===== src/rtl/cache_pkg.sv =====
// rtl/cache_pkg.sv - shared widths, beat count, writeback FSM encoding and line address helper
package cache_pkg;

    localparam int AINDEX_WIDTH   = 8;
    localparam int CH_NUM_WIDTH   = 2;
    localparam int CASH_STR_WIDTH = 64;
    localparam int TAG_WIDTH      = 8;
    localparam int BUS_WIDTH      = 16;
    localparam int BEATS          = CASH_STR_WIDTH / BUS_WIDTH;
    localparam int TIMEOUT_CYCLES = 255;

    typedef enum logic [2:0] {
        WB_IDLE,
        WB_READ,
        WB_ADDR,
        WB_DATA,
        WB_WAIT_ACK
    } wb_state_t;

    function automatic logic [TAG_WIDTH+AINDEX_WIDTH-1:0] line_addr(
        input logic [TAG_WIDTH-1:0]    tag,
        input logic [AINDEX_WIDTH-1:0] index
    );
        return {tag, index};
    endfunction

endpackage


===== src/rtl/wb_line_serializer.sv =====
// rtl/wb_line_serializer.sv - loads one cache line and emits it as BUS_WIDTH beats, lowest beat first
module wb_line_serializer
    import cache_pkg::*;
#(
    parameter int LINE_W = CASH_STR_WIDTH,
    parameter int BUS_W  = BUS_WIDTH
) (
    input  logic              clk,
    input  logic              not_reset,
    input  logic              load,
    input  logic [LINE_W-1:0] line_data,
    input  logic              send,
    output logic [BUS_W-1:0]  tdata,
    output logic              tvalid,
    input  logic              tready,
    output logic              tlast,
    output logic              last_accepted
);

    localparam int N_BEATS = LINE_W / BUS_W;
    localparam int CNT_W   = (N_BEATS > 1) ? $clog2(N_BEATS) : 1;

    logic [LINE_W-1:0] shift_reg;
    logic [CNT_W-1:0]  beat_cnt;

    assign tvalid        = send;
    assign tdata         = shift_reg[BUS_W-1:0];
    assign tlast         = send && (beat_cnt == CNT_W'(N_BEATS - 1));
    assign last_accepted = tvalid && tready && tlast;

    always_ff @(posedge clk or negedge not_reset) begin
        if (!not_reset) begin
            shift_reg <= '0;
            beat_cnt  <= '0;
        end else if (load) begin
            shift_reg <= line_data;
            beat_cnt  <= '0;
        end else if (tvalid && tready) begin
            shift_reg <= shift_reg >> BUS_W;
            beat_cnt  <= tlast ? '0 : beat_cnt + 1'b1;
        end
    end

endmodule


===== src/rtl/cache_line_writeback.sv =====
// rtl/cache_line_writeback.sv - evicts one dirty line: read data memory, send address, stream beats, await ack
// Optional ack timeout enabled by defining WB_ACK_TIMEOUT_EN.
module cache_line_writeback
    import cache_pkg::*;
(
    input  logic                              clk,
    input  logic                              not_reset,
    input  logic                              wb_req,
    input  logic [AINDEX_WIDTH-1:0]           wb_index,
    input  logic [CH_NUM_WIDTH-1:0]           wb_channel,
    input  logic [TAG_WIDTH-1:0]              wb_tag,
    output logic                              wb_busy,
    output logic                              wb_done,
    output logic                              wb_error,
    output logic [AINDEX_WIDTH-1:0]           dm_index,
    output logic [CH_NUM_WIDTH-1:0]           dm_channel,
    input  logic [CASH_STR_WIDTH-1:0]         dm_data,
    output logic [TAG_WIDTH+AINDEX_WIDTH-1:0] mem_addr,
    output logic                              mem_addr_valid,
    input  logic                              mem_addr_ready,
    output logic [BUS_WIDTH-1:0]              mem_wdata,
    output logic                              mem_wdata_valid,
    output logic                              mem_wdata_last,
    input  logic                              mem_wdata_ready,
    input  logic                              mem_ack
);

    wb_state_t state, next_state;

    logic [AINDEX_WIDTH-1:0] index_q;
    logic [CH_NUM_WIDTH-1:0] channel_q;
    logic [TAG_WIDTH-1:0]    tag_q;
    logic                    busy_q;
    logic                    done_q;
    logic                    last_accepted;
    logic                    ack_timeout;

`ifdef WB_ACK_TIMEOUT_EN
    localparam int TO_W = $clog2(TIMEOUT_CYCLES + 1);

    logic [TO_W-1:0] to_cnt;
    logic            error_q;

    // Counts WAIT_ACK cycles without an ack; expires at the end of the TIMEOUT_CYCLES-th one.
    always_ff @(posedge clk or negedge not_reset) begin
        if (!not_reset) begin
            to_cnt <= '0;
        end else if (state == WB_WAIT_ACK && !mem_ack) begin
            to_cnt <= to_cnt + 1'b1;
        end else begin
            to_cnt <= '0;
        end
    end

    assign ack_timeout = (state == WB_WAIT_ACK) && !mem_ack
                         && (to_cnt == TO_W'(TIMEOUT_CYCLES - 1));

    always_ff @(posedge clk or negedge not_reset) begin
        if (!not_reset) begin
            error_q <= 1'b0;
        end else begin
            error_q <= ack_timeout;
        end
    end

    assign wb_error = error_q;
`else
    assign ack_timeout = 1'b0;
    assign wb_error    = 1'b0;
`endif

    always_comb begin
        next_state = state;
        case (state)
            WB_IDLE:     if (wb_req) next_state = WB_READ;
            WB_READ:     next_state = WB_ADDR;
            WB_ADDR:     if (mem_addr_ready) next_state = WB_DATA;
            WB_DATA:     if (last_accepted) next_state = WB_WAIT_ACK;
            WB_WAIT_ACK: if (mem_ack || ack_timeout) next_state = WB_IDLE;
            default:     next_state = WB_IDLE;
        endcase
    end

    always_ff @(posedge clk or negedge not_reset) begin
        if (!not_reset) begin
            state     <= WB_IDLE;
            busy_q    <= 1'b0;
            done_q    <= 1'b0;
            index_q   <= '0;
            channel_q <= '0;
            tag_q     <= '0;
        end else begin
            state  <= next_state;
            busy_q <= (next_state != WB_IDLE);
            done_q <= (state == WB_WAIT_ACK) && (mem_ack || ack_timeout);
            if (state == WB_IDLE && wb_req) begin
                index_q   <= wb_index;
                channel_q <= wb_channel;
                tag_q     <= wb_tag;
            end
        end
    end

    assign wb_busy        = busy_q;
    assign wb_done        = done_q;
    assign dm_index       = index_q;
    assign dm_channel     = channel_q;
    assign mem_addr       = line_addr(tag_q, index_q);
    assign mem_addr_valid = (state == WB_ADDR);

    // The shift register captures dm_data on the edge that ends READ.
    wb_line_serializer #(
        .LINE_W (CASH_STR_WIDTH),
        .BUS_W  (BUS_WIDTH)
    ) u_serializer (
        .clk           (clk),
        .not_reset     (not_reset),
        .load          (state == WB_READ),
        .line_data     (dm_data),
        .send          (state == WB_DATA),
        .tdata         (mem_wdata),
        .tvalid        (mem_wdata_valid),
        .tready        (mem_wdata_ready),
        .tlast         (mem_wdata_last),
        .last_accepted (last_accepted)
    );

endmodule


===== config.mk =====
export PLATFORM = ihp-sg13g2
export DESIGN_NAME = cache_line_writeback
export DESIGN_NICKNAME = d
export VERILOG_FILES = /design/src/rtl/cache_pkg.sv /design/src/rtl/wb_line_serializer.sv /design/src/rtl/cache_line_writeback.sv
export SDC_FILE = /design/constraint.sdc
export NUM_CORES = 1
export LEC_CHECK = 0
export BUFFER_PORTS_ARGS = -buffer_cell sg13g2_buf_1
export CAP_MARGIN = 5
export CORE_ASPECT_RATIO = 1.2
export CORE_UTILIZATION = 48
export DETAILED_ROUTE_END_ITERATION = 12
export PLACE_DENSITY = 0.79
export SYNTH_ARGS = -nofsm -noshare
export SYNTH_HDL_FRONTEND = slang
export SYNTH_SLANG_ARGS = --single-unit

===== constraint.sdc =====
create_clock -name clk -period 0.9 [get_ports clk]
set_input_delay 0.09 -clock clk [delete_from_list [all_inputs] [get_ports clk]]
set_output_delay 0.09 -clock clk [all_outputs]
set_load 0.01 [all_outputs]

Word-level counts from Yosys, hierarchy flattened:

Index checks and enable logic that the tools add are counted.

* bits in registers: 89
* output and inout port bits: 48
* logic and storage cells: 32
* input port bits: 88

* mux-type cells: 10
* reduce and logical (&&, ||, !) cells: 8
* eq/ne operators: 5
* add/sub/neg operators: 1

Operators by type and width (number)
* $mux W64: 2
* $pmux W3 S5: 1
* $mux W3: 4
* $eq A3 B2 Y1 const B: 2
* $mux W2: 3
* $logic_and A1 B1 Y1: 5
* $eq A3 B1 Y1 const B: 1
* $eq A3 B3 Y1 const B: 1
* $logic_not A3 Y1: 1
* $reduce_bool A3 Y1: 1
* $add A2 B1 Y2 const B: 1
* $eq A2 B2 Y1 const B: 1
* $reduce_bool A2 Y1: 1

Logic depth before layout (Yosys ltp):

Gate-level depths: netlist of the first run.

* word-level depth: 6
* mapped depth: 7

Cells and area by module:

From an unflattened synthesis of the first run, not the netlist that was laid out.

* cells, all modules: 324
* area total of the unflattened synthesis: 7546.1 um^2

Modules (own cells, without submodules)
* wb_line_serializer: times used 1, area an instance 5786.1 um^2, cells an instance 251, seq. area each 3233.3 um^2
* cache_line_writeback: times used 1, area an instance 1760.0 um^2, cells an instance 73, seq. area each 1126.7 um^2

Worst setup path before layout of the first run:

Ideal clock, no wire load.

* kind: flip-flop to flip-flop
* start: register state[0]
* end: register u_serializer.shift_reg[28]
* cell stages (with the launch flop): 8
* arrival time: 0.729 ns
* clock period less this slack: 0.868 ns
* setup slack: 0.032 ns
* setup time: 0.139 ns
* path buffers: 4
* required time: 0.761 ns
* path through: dfrbpq_1 -> buf_8 -> nor2b_1 -> buf_4 -> buf_8 -> buf_4 -> nor2_1 -> a221oi_1

* cells in the longest elaborated chain, start to end: 3

RTL lines
* start, declared: line cache_line_writeback.sv:28 `wb_state_t state, next_state;`
* start signal, assigned: line cache_line_writeback.sv:93 `state <= next_state;`
* $eq A3 B2 Y1: line cache_line_writeback.sv:120 `.send (state == WB_DATA),`
* $logic_and A1 B1 Y1: line wb_line_serializer.sv:38 `end else if (tvalid && tready) begin`
* $reduce_bool A2 Y1 (no line)
* end signal, assigned: line wb_line_serializer.sv:36 `shift_reg <= line_data;`
* end signal, assigned: line wb_line_serializer.sv:39 `shift_reg <= shift_reg >> BUS_W;`
* end, declared: line wb_line_serializer.sv:23 `logic [LINE_W-1:0] shift_reg;`

Several ways; a longest one is shown, not always the timed one.
A chain may end at the register's enable or synchronous reset.

Final worst setup path of the first run:

* start: register state[0]
* end: register u_serializer.shift_reg[12]

The elaborated chain is that of the path after synthesis.

==> qor.yml, run 1 <==
run_status:
  status: "complete, but fails checks"
  violations: "max-fanout violations, negative setup slack"
route:
  route.vias.total: 5080
  drc: 0
  vias_per_cell: 6.46
  wl_per_cell_um: 31.6
  drtIter0Drc: 546
  drt_wl_total_um: 24800
  dr.pass1.iters: 5
  ant_nets: 0
placement:
  dp.cells: 650
  pre_cts_slack_ns: -0.246
  place_congestion: 0.501
  placed_area_um2: 9750
  dpl.hpwl_um: 14500
  io_buffers: 134
timing:
  slew_headroom: 0.898
  fin_tns_setup_ns: -14.82
  final.period_utilization: 1.33
  finalSetupViolations: 91
  drv_fanout: 1
  layout_setup_ws_ns: -0.300
  max_freq_mhz: 833
  hold_viol_final: 0
  hold_slack_ns: 0.00680
  skew_ns: 0.00567
  finalCriticalPeriod_ns: 1.20
  rsz0062_at_grt: "true"
  maxSlewViolCount: 0
  tightest_slew_ns: 0.256
clock_tree:
  htreeDepth: 4
  clockBufferDepth: 2
  clock-sinks: 89
  cts_tree: "done"
  clockRootBuffer: "buf_8"
  clock_latency_ns: 0.30
  cts_buffers: 17
  cts.reportedPaths.clkPinSlew_ns: 0.03
floorplan:
  rows: 37
  tap_cells: 0
  core_area_um2: 16700
  die_y_um: 179
  initial_core_util: 0.495
  dieArea_um2: 27700
  die_w_um: 155
  ioPinCount: 136
synth:
  syn_inst: 494
  synth_top_area_frac: 0.527
  yosys-top-cells-area: "dfrbpq_1, o21ai_1, a221oi_1"
  syn_nets: 582
  synth.distinct_cells: 26
  ys_seq_elements: 89
  syn_area_um2: 8270
  yosysSeqAreaShare: 0.527
  synthTopCellsByCount: "dfrbpq_1, o21ai_1, inv_1"
  synth_ff_type: "dfrbpq_1"
  syn_avg_cell_area_um2: 16.7
  synth.most_common_cell: "dfrbpq_1"
  yosysTopAreaCell: "dfrbpq_1"
  yosys_warnings: 1
setup_path:
  crit_required_ns: 1.06
  ff2ff_setup_slack_ns: -0.30
  arrival_ns: 1.36
  r2r_start: "state[0]"
  critPathLaunchType: "flop"
  rr_worst_depth: 7
  worstReg2RegEnd: "u_serializer.shift_reg[12]"
  worst-setup-path-type: "flop to flop"
  cp_max_fo: 8
  cp-end-kind: "flop"
power_and_ir_drop:
  total_power_mw: 20.4
  ir_worst_vdd_v: 0.0402
  p_leak_nw: 405
  power_density_nw_per_um2: 1610
final_layout:
  syn_to_final_growth_pct: 53.1
  final_nets: 869
  largest_reg_flops: 64
  final_cell_count_no_fill: 786
  nFillCells: 594
  diodes: 0
  postLayoutCoreUtil: 0.757
  layout-drive-gt1-share: 0.142
  final_area_um2: 12700
global_routing:
  grt_pass1_wl_um: 33400
  grtUsageTotal: 0.108
  antenna_found_initial: 0
  grt_pass1_vias: 4643
  grt_remaining_overflow: 0
  grt_max_degree: 17
job:
  maxCapViolCount: 0
hold_path:
  hp-class: "input pin to flop"
  hold_path_end: "u_serializer.shift_reg[39]"
  hold_start: "dm_data[39]"
  hold_depth: 3
-- power breakdown --
part,switching [mW],internal (mW)
Sequential,1.05,8.12
Combinational,3.42,3.86
Clock,1.27,2.68
Total,5.75,14.7
-- kinds of logic (layout without fill, tap and decap cells) --
group                  Yosys count  after routing  share of synthesized area
AOI/OAI and AO/OA              136            136                      0.182
buffers and inverters          129            421                      0.124
DFF                             89             89                      0.527
muxes                           19             19                     0.0417
other                            1              1                   0.000878
and+or+nand+nor                120            120                      0.124
-- cell type report --
class,count,area (um2),area share
Clock buffer,17,749,0.0592
Tie cell,1,7.26,0.000573
Clock inverter,7,38.1,0.00301
Sequential cell,89,4370,0.345
Multi-Input combinational cell,275,2900,0.229
Timing Repair Buffer,331,4230,0.334
Inverter,66,363,0.0287
-- layout by cell type (no fill, tap or decap), types with 2 or more instances in the layout --
master,instances
mux2_1,19
nor2_1,48
nor2b_2,3
inv_1,71
buf_4,8
or2_1,49
inv_2,2
nor2_2,3
dfrbpq_2,3
buf_16,26
dlygate4sd3_1,80
a21o_1,2
buf_8,39
nand3b_1,2
o21ai_1,84
nand2b_1,4
and4_1,2
dfrbpq_1,86
buf_1,170
nand2_1,2
buf_2,25
a221oi_1,48
-- how the worst max path moves through the flow --
stage,startpoint,endpoint,slack (ns)
2_1_floorplan,state[0],u_serializer.shift_reg[28],0.03
3_3_place_gp,state[2],u_serializer.shift_reg[17],0.0009
3_5_place_dp,not_reset,state[2],-0.25
4_1_cts,state[1],mem_addr_valid,-0.16
5_1_grt,state[0],u_serializer.shift_reg[12],-0.34
6_report,state[0],u_serializer.shift_reg[12],-0.30
-- worst max-delay path: stages (launching register included) --
cell	delay (ns)
dfrbpq_2	0.21
buf_2	0.09
nand3b_1	0.19
buf_2	0.15
buf_8	0.09
buf_16	0.08
o21ai_1	0.13
a221oi_1	0.11
-- repair_timing --
action	4_1_cts	5_1_grt
endpoints found under the hold margin	80	0
hold buffers	80	0
pin swaps	13	32
gates resized for setup	32	43
setup buffers	15	18
setup endpoints to repair	70	90
-- layer usage --
layer | GRT usage | vias up | wire length, um
Metal1 | - | 2299 | -
Metal2 | 0.311 | 2391 | 13300
Metal3 | 0.136 | 384 | 8840
Metal4 | 0.00799 | 6 | 2660
Metal5 | 0 | - | 38
Power figures use the tool's default switching activity.
==> inputs of run 2 (changes only) <==
==> constraint.sdc (replaced) <==
create_clock -name clk -period 0.9 [get_ports clk]
set_input_delay 0.225 -clock clk [delete_from_list [all_inputs] [get_ports clk]]
set_output_delay 0.225 -clock clk [all_outputs]
set_load 0.01 [all_outputs]
==> run 2 against run 1 <==
Effect of this change:
- the run still ends with max-fanout violations, negative setup slack unresolved
- hold slack gained 0.091 ns
- register-to-register slack improved by 0.13 ns
- maximum frequency up 7.6%
- die area unchanged
- routed wire length fell by 24%
- cell area fell by 13%
- critical endpoint is now mem_addr_valid
- highest routed layer is now Metal4
==> qor.yml, run 2 (synthesis results as in run 1) <==
run_status:
  status: "complete, but fails checks"  # unchanged
  violations: "max-fanout violations, negative setup slack"  # unchanged
floorplan:
  initial_core_util: 0.495  # unchanged
  rows: 37  # unchanged
  tap_cells: 0  # unchanged
  die_y_um: 179  # unchanged
  die_w_um: 155  # unchanged
  core_area_um2: 16700  # unchanged
  dieArea_um2: 27700  # unchanged
  ioPinCount: 136  # unchanged
power_and_ir_drop:
  total_power_mw: 19.0  # was 20.4 mW
  ir_worst_vdd_v: 0.0332  # was 0.0402 V
  power_density_nw_per_um2: 1720  # was 1610 nW/um2
  p_leak_nw: 457  # was 405 nW
global_routing:
  grt_pass1_wl_um: 28400  # was 33,400 um
  grtUsageTotal: 0.0911  # was 0.108
  antenna_found_initial: 0  # unchanged
  grt_max_degree: 17  # unchanged
  grt_remaining_overflow: 0  # unchanged
  grt_pass1_vias: 4218  # was 4,643
clock_tree:
  cts_buffers: 17  # unchanged
  cts.reportedPaths.clkPinSlew_ns: 0.03  # about the same
  clock_latency_ns: 0.29  # was 0.30 ns
  clock-sinks: 89  # unchanged
  htreeDepth: 4  # unchanged
  clockRootBuffer: "buf_8"  # unchanged
  cts_tree: "done"  # unchanged
  clockBufferDepth: 2  # unchanged
timing:
  final.period_utilization: 1.24  # was 1.33
  finalSetupViolations: 87  # was 91
  maxSlewViolCount: 0  # unchanged
  fin_tns_setup_ns: -8.83  # was -14.82 ns
  hold_viol_final: 0  # unchanged
  slew_headroom: 0.911  # was 0.898
  drv_fanout: 1  # unchanged
  tightest_slew_ns: 0.224  # was 0.256 ns
  layout_setup_ws_ns: -0.216  # was -0.300 ns
  skew_ns: 0.00371  # was 0.00567 ns
  rsz0062_at_grt: "true"  # unchanged
  max_freq_mhz: 896  # was 833 MHz
  finalCriticalPeriod_ns: 1.12  # was 1.20 ns
final_layout:
  layout-drive-gt1-share: 0.151  # was 0.142
  final_common_cell: "buf_1"  # unchanged
  final_nets: 780  # was 869
  syn_to_final_growth_pct: 33.6  # was 53.1%
  multi_input_area_um2: 2900  # about the same
  final_cell_mix: "buf_1, dfrbpq_1, o21ai_1"  # unchanged
  diodes: 0  # unchanged
  ff_latch_area_um2: 4370  # unchanged
  largest_reg_flops: 64  # unchanged
  postLayoutCoreUtil: 0.661  # was 0.757
  nFillCells: 774  # was 594
placement:
  io_buffers: 134  # unchanged
  place_congestion: 0.497  # was 0.501
  dpl.hpwl_um: 14300  # was 14,500 um
route:
  wl_per_cell_um: 27.0  # was 31.6 um
  drtIter0Drc: 346  # was 546
  drc: 0  # unchanged
  vias_per_cell: 5.96  # was 6.46
  drt_wl_total_um: 18900  # was 24,800 um
  route.vias.total: 4151  # was 5,080
  ant_nets: 0  # unchanged
  dr.pass1.iters: 6  # was 5
setup_path:
  cp_cell_sequence: "nor2b_2, buf_2, nor2b_2, buf_2"  # was buf_2, nand3b_1, buf_2, buf_8, buf_16, o21ai_1, a221oi_1
  cp_slowest_cell: "dfrbpq_2"  # unchanged
  cp-end-kind: "output pin"  # was flop
  arrival_ns: 0.89  # was 1.36 ns
  cp_max_fo: 3  # was 8
  slowest_delay_ns: 0.19  # was 0.21 ns
  crit_required_ns: 0.67  # was 1.06 ns
  worst-setup-path-type: "flop to output pin"  # was flop to flop
  critPathLaunchType: "flop"  # unchanged
job:
  maxCapViolCount: 0  # unchanged
hold_path:
  hp-class: "input pin to flop"  # unchanged
run 2: report_power, final:
part / switching (mW) / internal, mW
Clock: 1.21 / 2.68
Sequential: 0.917 / 8.12
Combinational: 2.89 / 3.20
Total: 5.03 / 14.0
run 2: critical path, delay by kind of cell, from the launching register on:
kind,cells,cell delay (ns)
buffers and inverters,2,0.18
and+or+nand+nor,2,0.22
DFF,1,0.19
run 2: final timing paths:
path	startpoint	end	slack [ns]	cells after the start
max reg2reg	state[2]	u_serializer.shift_reg[19]	-0.17	6
min reg2reg	u_serializer.shift_reg[63]	u_serializer.shift_reg[63]	0.30	2
max in group asynchronous	not_reset	u_serializer.shift_reg[13]	0.30	3
min in group asynchronous	not_reset	u_serializer.shift_reg[60]	0.38	2
max	state[1]	mem_addr_valid	-0.22	4
min	dm_data[53]	u_serializer.shift_reg[53]	0.1	3
run 2: timing repair:
item,CTS,global route
hold endpoints to repair,0,0
gates resized for setup,39,20
hold buffers,0,0
endpoints found under the setup margin,75,90
setup buffers,30,9
pin swaps,26,11
run 2: metal layers:
layer,wire [um],vias to the layer above,global-route usage,share of wire
Metal1,-,2123,-,-
Metal3,7000,138,0.123,0.37
Metal5,0,-,0,0
Metal4,917,0,0.00433,0.049
Metal2,10900,1890,0.253,0.58
run 2: per-stage QoR:
stage          hold slack (ns)  worst slack (ns)  cells  area (um2)
2_1_floorplan            0.268            0.0317    494        8270
3_3_place_gp             0.281            -0.114    651        9720
3_5_place_dp             0.287            -0.171    651        9720
4_1_cts                 0.0833            -0.216    693       10900
5_1_grt                 0.0807            -0.260    697       11000
6_report                0.0975            -0.216    697       11000
run 2: area by class of cell:
class                   instances  area share
multi-input cells             275       0.262
inverters                      66      0.0327
flip-flops and latches         89       0.395
tie cells                       1    0.000657
repair buffers                242       0.238
clock inverters                 7     0.00345
clock buffers                  17      0.0678
==> inputs of run 3 (changes only) <==
--- a/config.mk
+++ b/config.mk
@@ -8,9 +8,9 @@
 export BUFFER_PORTS_ARGS = -buffer_cell sg13g2_buf_1
 export CAP_MARGIN = 5
 export CORE_ASPECT_RATIO = 1.2
-export CORE_UTILIZATION = 48
+export CORE_UTILIZATION = 58
 export DETAILED_ROUTE_END_ITERATION = 12
-export PLACE_DENSITY = 0.79
+export PLACE_DENSITY = 0.89
 export SYNTH_ARGS = -nofsm -noshare
 export SYNTH_HDL_FRONTEND = slang
 export SYNTH_SLANG_ARGS = --single-unit
==> constraint.sdc (replaced) <==
create_clock -name clk -period 1.31 [get_ports clk]
set_input_delay 0.3275 -clock clk [delete_from_list [all_inputs] [get_ports clk]]
set_output_delay 0.3275 -clock clk [all_outputs]
set_load 0.01 [all_outputs]
==> run 3 against run 2 <==
Effect of this change:
- the flow finishes with violations (max-fanout violations)
- largest power group unchanged
- non-clock buffer count shrank 29
- register-to-register slack improved by 0.23 ns
- critical path type unchanged
- hold slack improved by 0.064 ns
- cell area is 12% lower
- critical path depth shrank 1
- largest cell class unchanged
- clock skew grew 0.0011 ns
- sequential share of layout area rose by 5.3 points
- highest routed layer is now Metal5
==> qor.yml, run 3 (synthesis results as in run 1) <==
run_status:
  status: "complete, but fails checks"  # unchanged
  violations: "max-fanout violations"  # was max-fanout violations, negative setup slack
global_routing:
  grt_remaining_overflow: 0  # unchanged
  grt_pass1_vias: 4041  # was 4,218
  grt_pass1_wl_um: 27600  # was 28,400 um
  grtUsageTotal: 0.102  # was 0.0911
  grt_max_degree: 17  # unchanged
  antenna_found_initial: 0  # unchanged
timing:
  maxSlewViolCount: 0  # unchanged
  finalSetupViolations: 0  # was 87
  hold_viol_final: 0  # unchanged
  fin_tns_setup_ns: 0  # was -8.83 ns
  slew_headroom: 0.884  # was 0.911
  skew_ns: 0.00477  # was 0.00371 ns
  finalCriticalPeriod_ns: 1.29
  max_freq_mhz: 776
  layout_setup_ws_ns: 0.0218  # was -0.216 ns
  hold_slack_ns: 0.162  # was 0.0975 ns
  tightest_slew_ns: 0.292  # was 0.224 ns
  final.period_utilization: 0.983
  rsz0062_at_grt: "true"  # unchanged
  drv_fanout: 1  # unchanged
power_and_ir_drop:
  clkPwrFrac: 0.145  # was 0.205
  power_frac_comb: 0.296  # was 0.320
  ir_worst_vdd_v: 0.0136  # was 0.0332 V
  intPower_mw: 7.98  # was 14.0 mW
  p_seq_frac: 0.559  # was 0.475
  switching_share: 0.281  # was 0.264
  p_sw_mw: 3.12  # was 5.03 mW
  power_density_nw_per_um2: 1140  # was 1720 nW/um2
  p_leak_nw: 337  # was 457 nW
route:
  drc: 0  # unchanged
  ant_nets: 0  # unchanged
  routed-wl-metal3_um: 6650  # was 7000 um
  vias_per_cell: 6.26  # was 5.96
  route.vias.total: 4182  # was 4,151
  drtIter0Drc: 356  # was 346
  wl_per_cell_um: 26.9  # was 27.0 um
  drt_wl_total_um: 18000  # was 18,900 um
  metal2_length_um: 9880  # was 10,900 um
  dr.pass1.iters: 4  # was 6
  metal4_length_um: 1430  # was 917 um
setup_path:
  crit_required_ns: 0.98  # was 0.67 ns
  ff2ff_setup_slack_ns: 0.06  # was -0.17 ns
  rr_worst_depth: 11  # was 6
  cp_max_fo: 5  # was 3
  critPathLaunchType: "flop"  # unchanged
  r2r_start: "state[1]"  # was state[2]
  cp-end-kind: "output pin"  # unchanged
  worstReg2RegEnd: "state[2]"  # was u_serializer.shift_reg[19]
  worst-setup-path-type: "flop to output pin"  # unchanged
  arrival_ns: 0.96  # was 0.89 ns
hold_path:
  hold_depth: 3  # unchanged
  hold_start: "dm_data[60]"  # was dm_data[53]
  hold_path_end: "u_serializer.shift_reg[60]"  # was u_serializer.shift_reg[53]
  hp-class: "input pin to flop"  # unchanged
placement:
  place_congestion: 0.512  # was 0.497
  io_buffers: 134  # unchanged
  dpl.hpwl_um: 14400  # was 14,300 um
  pre_cts_slack_ns: 0.100  # was -0.171 ns
floorplan:
  dieArea_um2: 23900  # was 27,700 um2
  core_area_um2: 13900  # was 16,700 um2
  initial_core_util: 0.593  # was 0.495
  ioPinCount: 136  # unchanged
  die_w_um: 144  # was 155 um
  die_y_um: 166  # was 179 um
  tap_cells: 0  # unchanged
  rows: 34  # was 37
final_layout:
  layout-drive-gt1-share: 0.0749  # was 0.151
  syn_to_final_growth_pct: 17.8  # was 33.6%
  largest_reg_flops: 64  # unchanged
  final_nets: 751  # was 780
  diodes: 0  # unchanged
  final_common_cell: "buf_1"  # unchanged
  final_cell_mix: "buf_1, dfrbpq_1, o21ai_1"  # unchanged
clock_tree:
  cts.reportedPaths.clkPinSlew_ns: 0.03  # about the same
  clockBufferDepth: 2  # unchanged
  clockRootBuffer: "buf_4"  # was buf_8
  clock-sinks: 89  # unchanged
  htreeDepth: 4  # unchanged
  cts_tree: "done"  # unchanged
  cts_buffers: 17  # unchanged
  clock_latency_ns: 0.34  # was 0.29 ns
  holdBufCountCts: 0  # unchanged
job:
  maxCapViolCount: 0  # unchanged
## run 3: cell count changes in the layout (fill, tap and decap cells not counted), moves of 2 or more
cell     previous run  this run
buf_1             167       187
buf_2              28        17
buf_16             21         0
buf_8              37        22
buf_4               6         4
nor2b_2             4         1
nor2b_1             0         3
## run 3: power by group through the flow
stage | Clock [mW] | Sequential [mW] | Combinational (mW)
2_1_floorplan | 0 | 6.04 | 2.37
3_5_place_dp | 0 | 6.22 | 3.13
4_1_cts | 1.63 | 6.20 | 3.18
3_3_place_gp | 0 | 6.14 | 2.93
5_1_grt | 1.74 | 6.31 | 3.64
6_report | 1.60 | 6.20 | 3.29
## run 3: cell type report
type                    instances  area [um2]
fillers                       597        4210
flip-flops and latches         89        4370
inverters                      66         359
repair buffers                213        1700
clock buffers                  17         392
clock inverters                 7        38.1
multi-input cells             275        2880
tie cells                       1        7.26
## run 3: worst max path at each step
stage	startpoint	end
final	state[1]	mem_wdata_last
after global routing	state[1]	mem_wdata_last
after CTS	state[1]	mem_wdata_last
after detailed placement	mem_wdata_ready	u_serializer.shift_reg[1]
after global placement	mem_wdata_ready	u_serializer.shift_reg[15]
after floorplan	state[1]	mem_wdata_last
## run 3: per-layer routing
metal / track usage / part of all wire / vias to the layer above
Metal4: 0.00887 / 0.080 / 2
Metal2: 0.283 / 0.55 / 1879
Metal3: 0.132 / 0.37 / 236
Metal1: - / - / 2065
Metal5: 0 / 0.0013 / -
## run 3: critical path: stages (launching register included)
cell and delay [ns]:
dfrbpq_2 0.22, nor2b_2 0.14, and4_1 0.17, buf_2 0.10
## run 3: timing repair
item                                    CTS  global route
resized for setup                         4             6
setup buffers                             2            10
endpoints found under the setup margin    3            16
endpoints found under the hold margin     0             0
pin swaps                                 0             1
## run 3: per-stage QoR
stage	util	power (mW)	cells	instance area, um2
3_3_place_gp	0.660	9.07	632	9200
2_1_floorplan	-	8.41	494	8270
5_1_grt	0.698	11.7	668	9740
3_5_place_dp	0.660	9.35	632	9200
4_1_cts	0.692	11.0	658	9650
6_report	0.698	11.1	668	9740
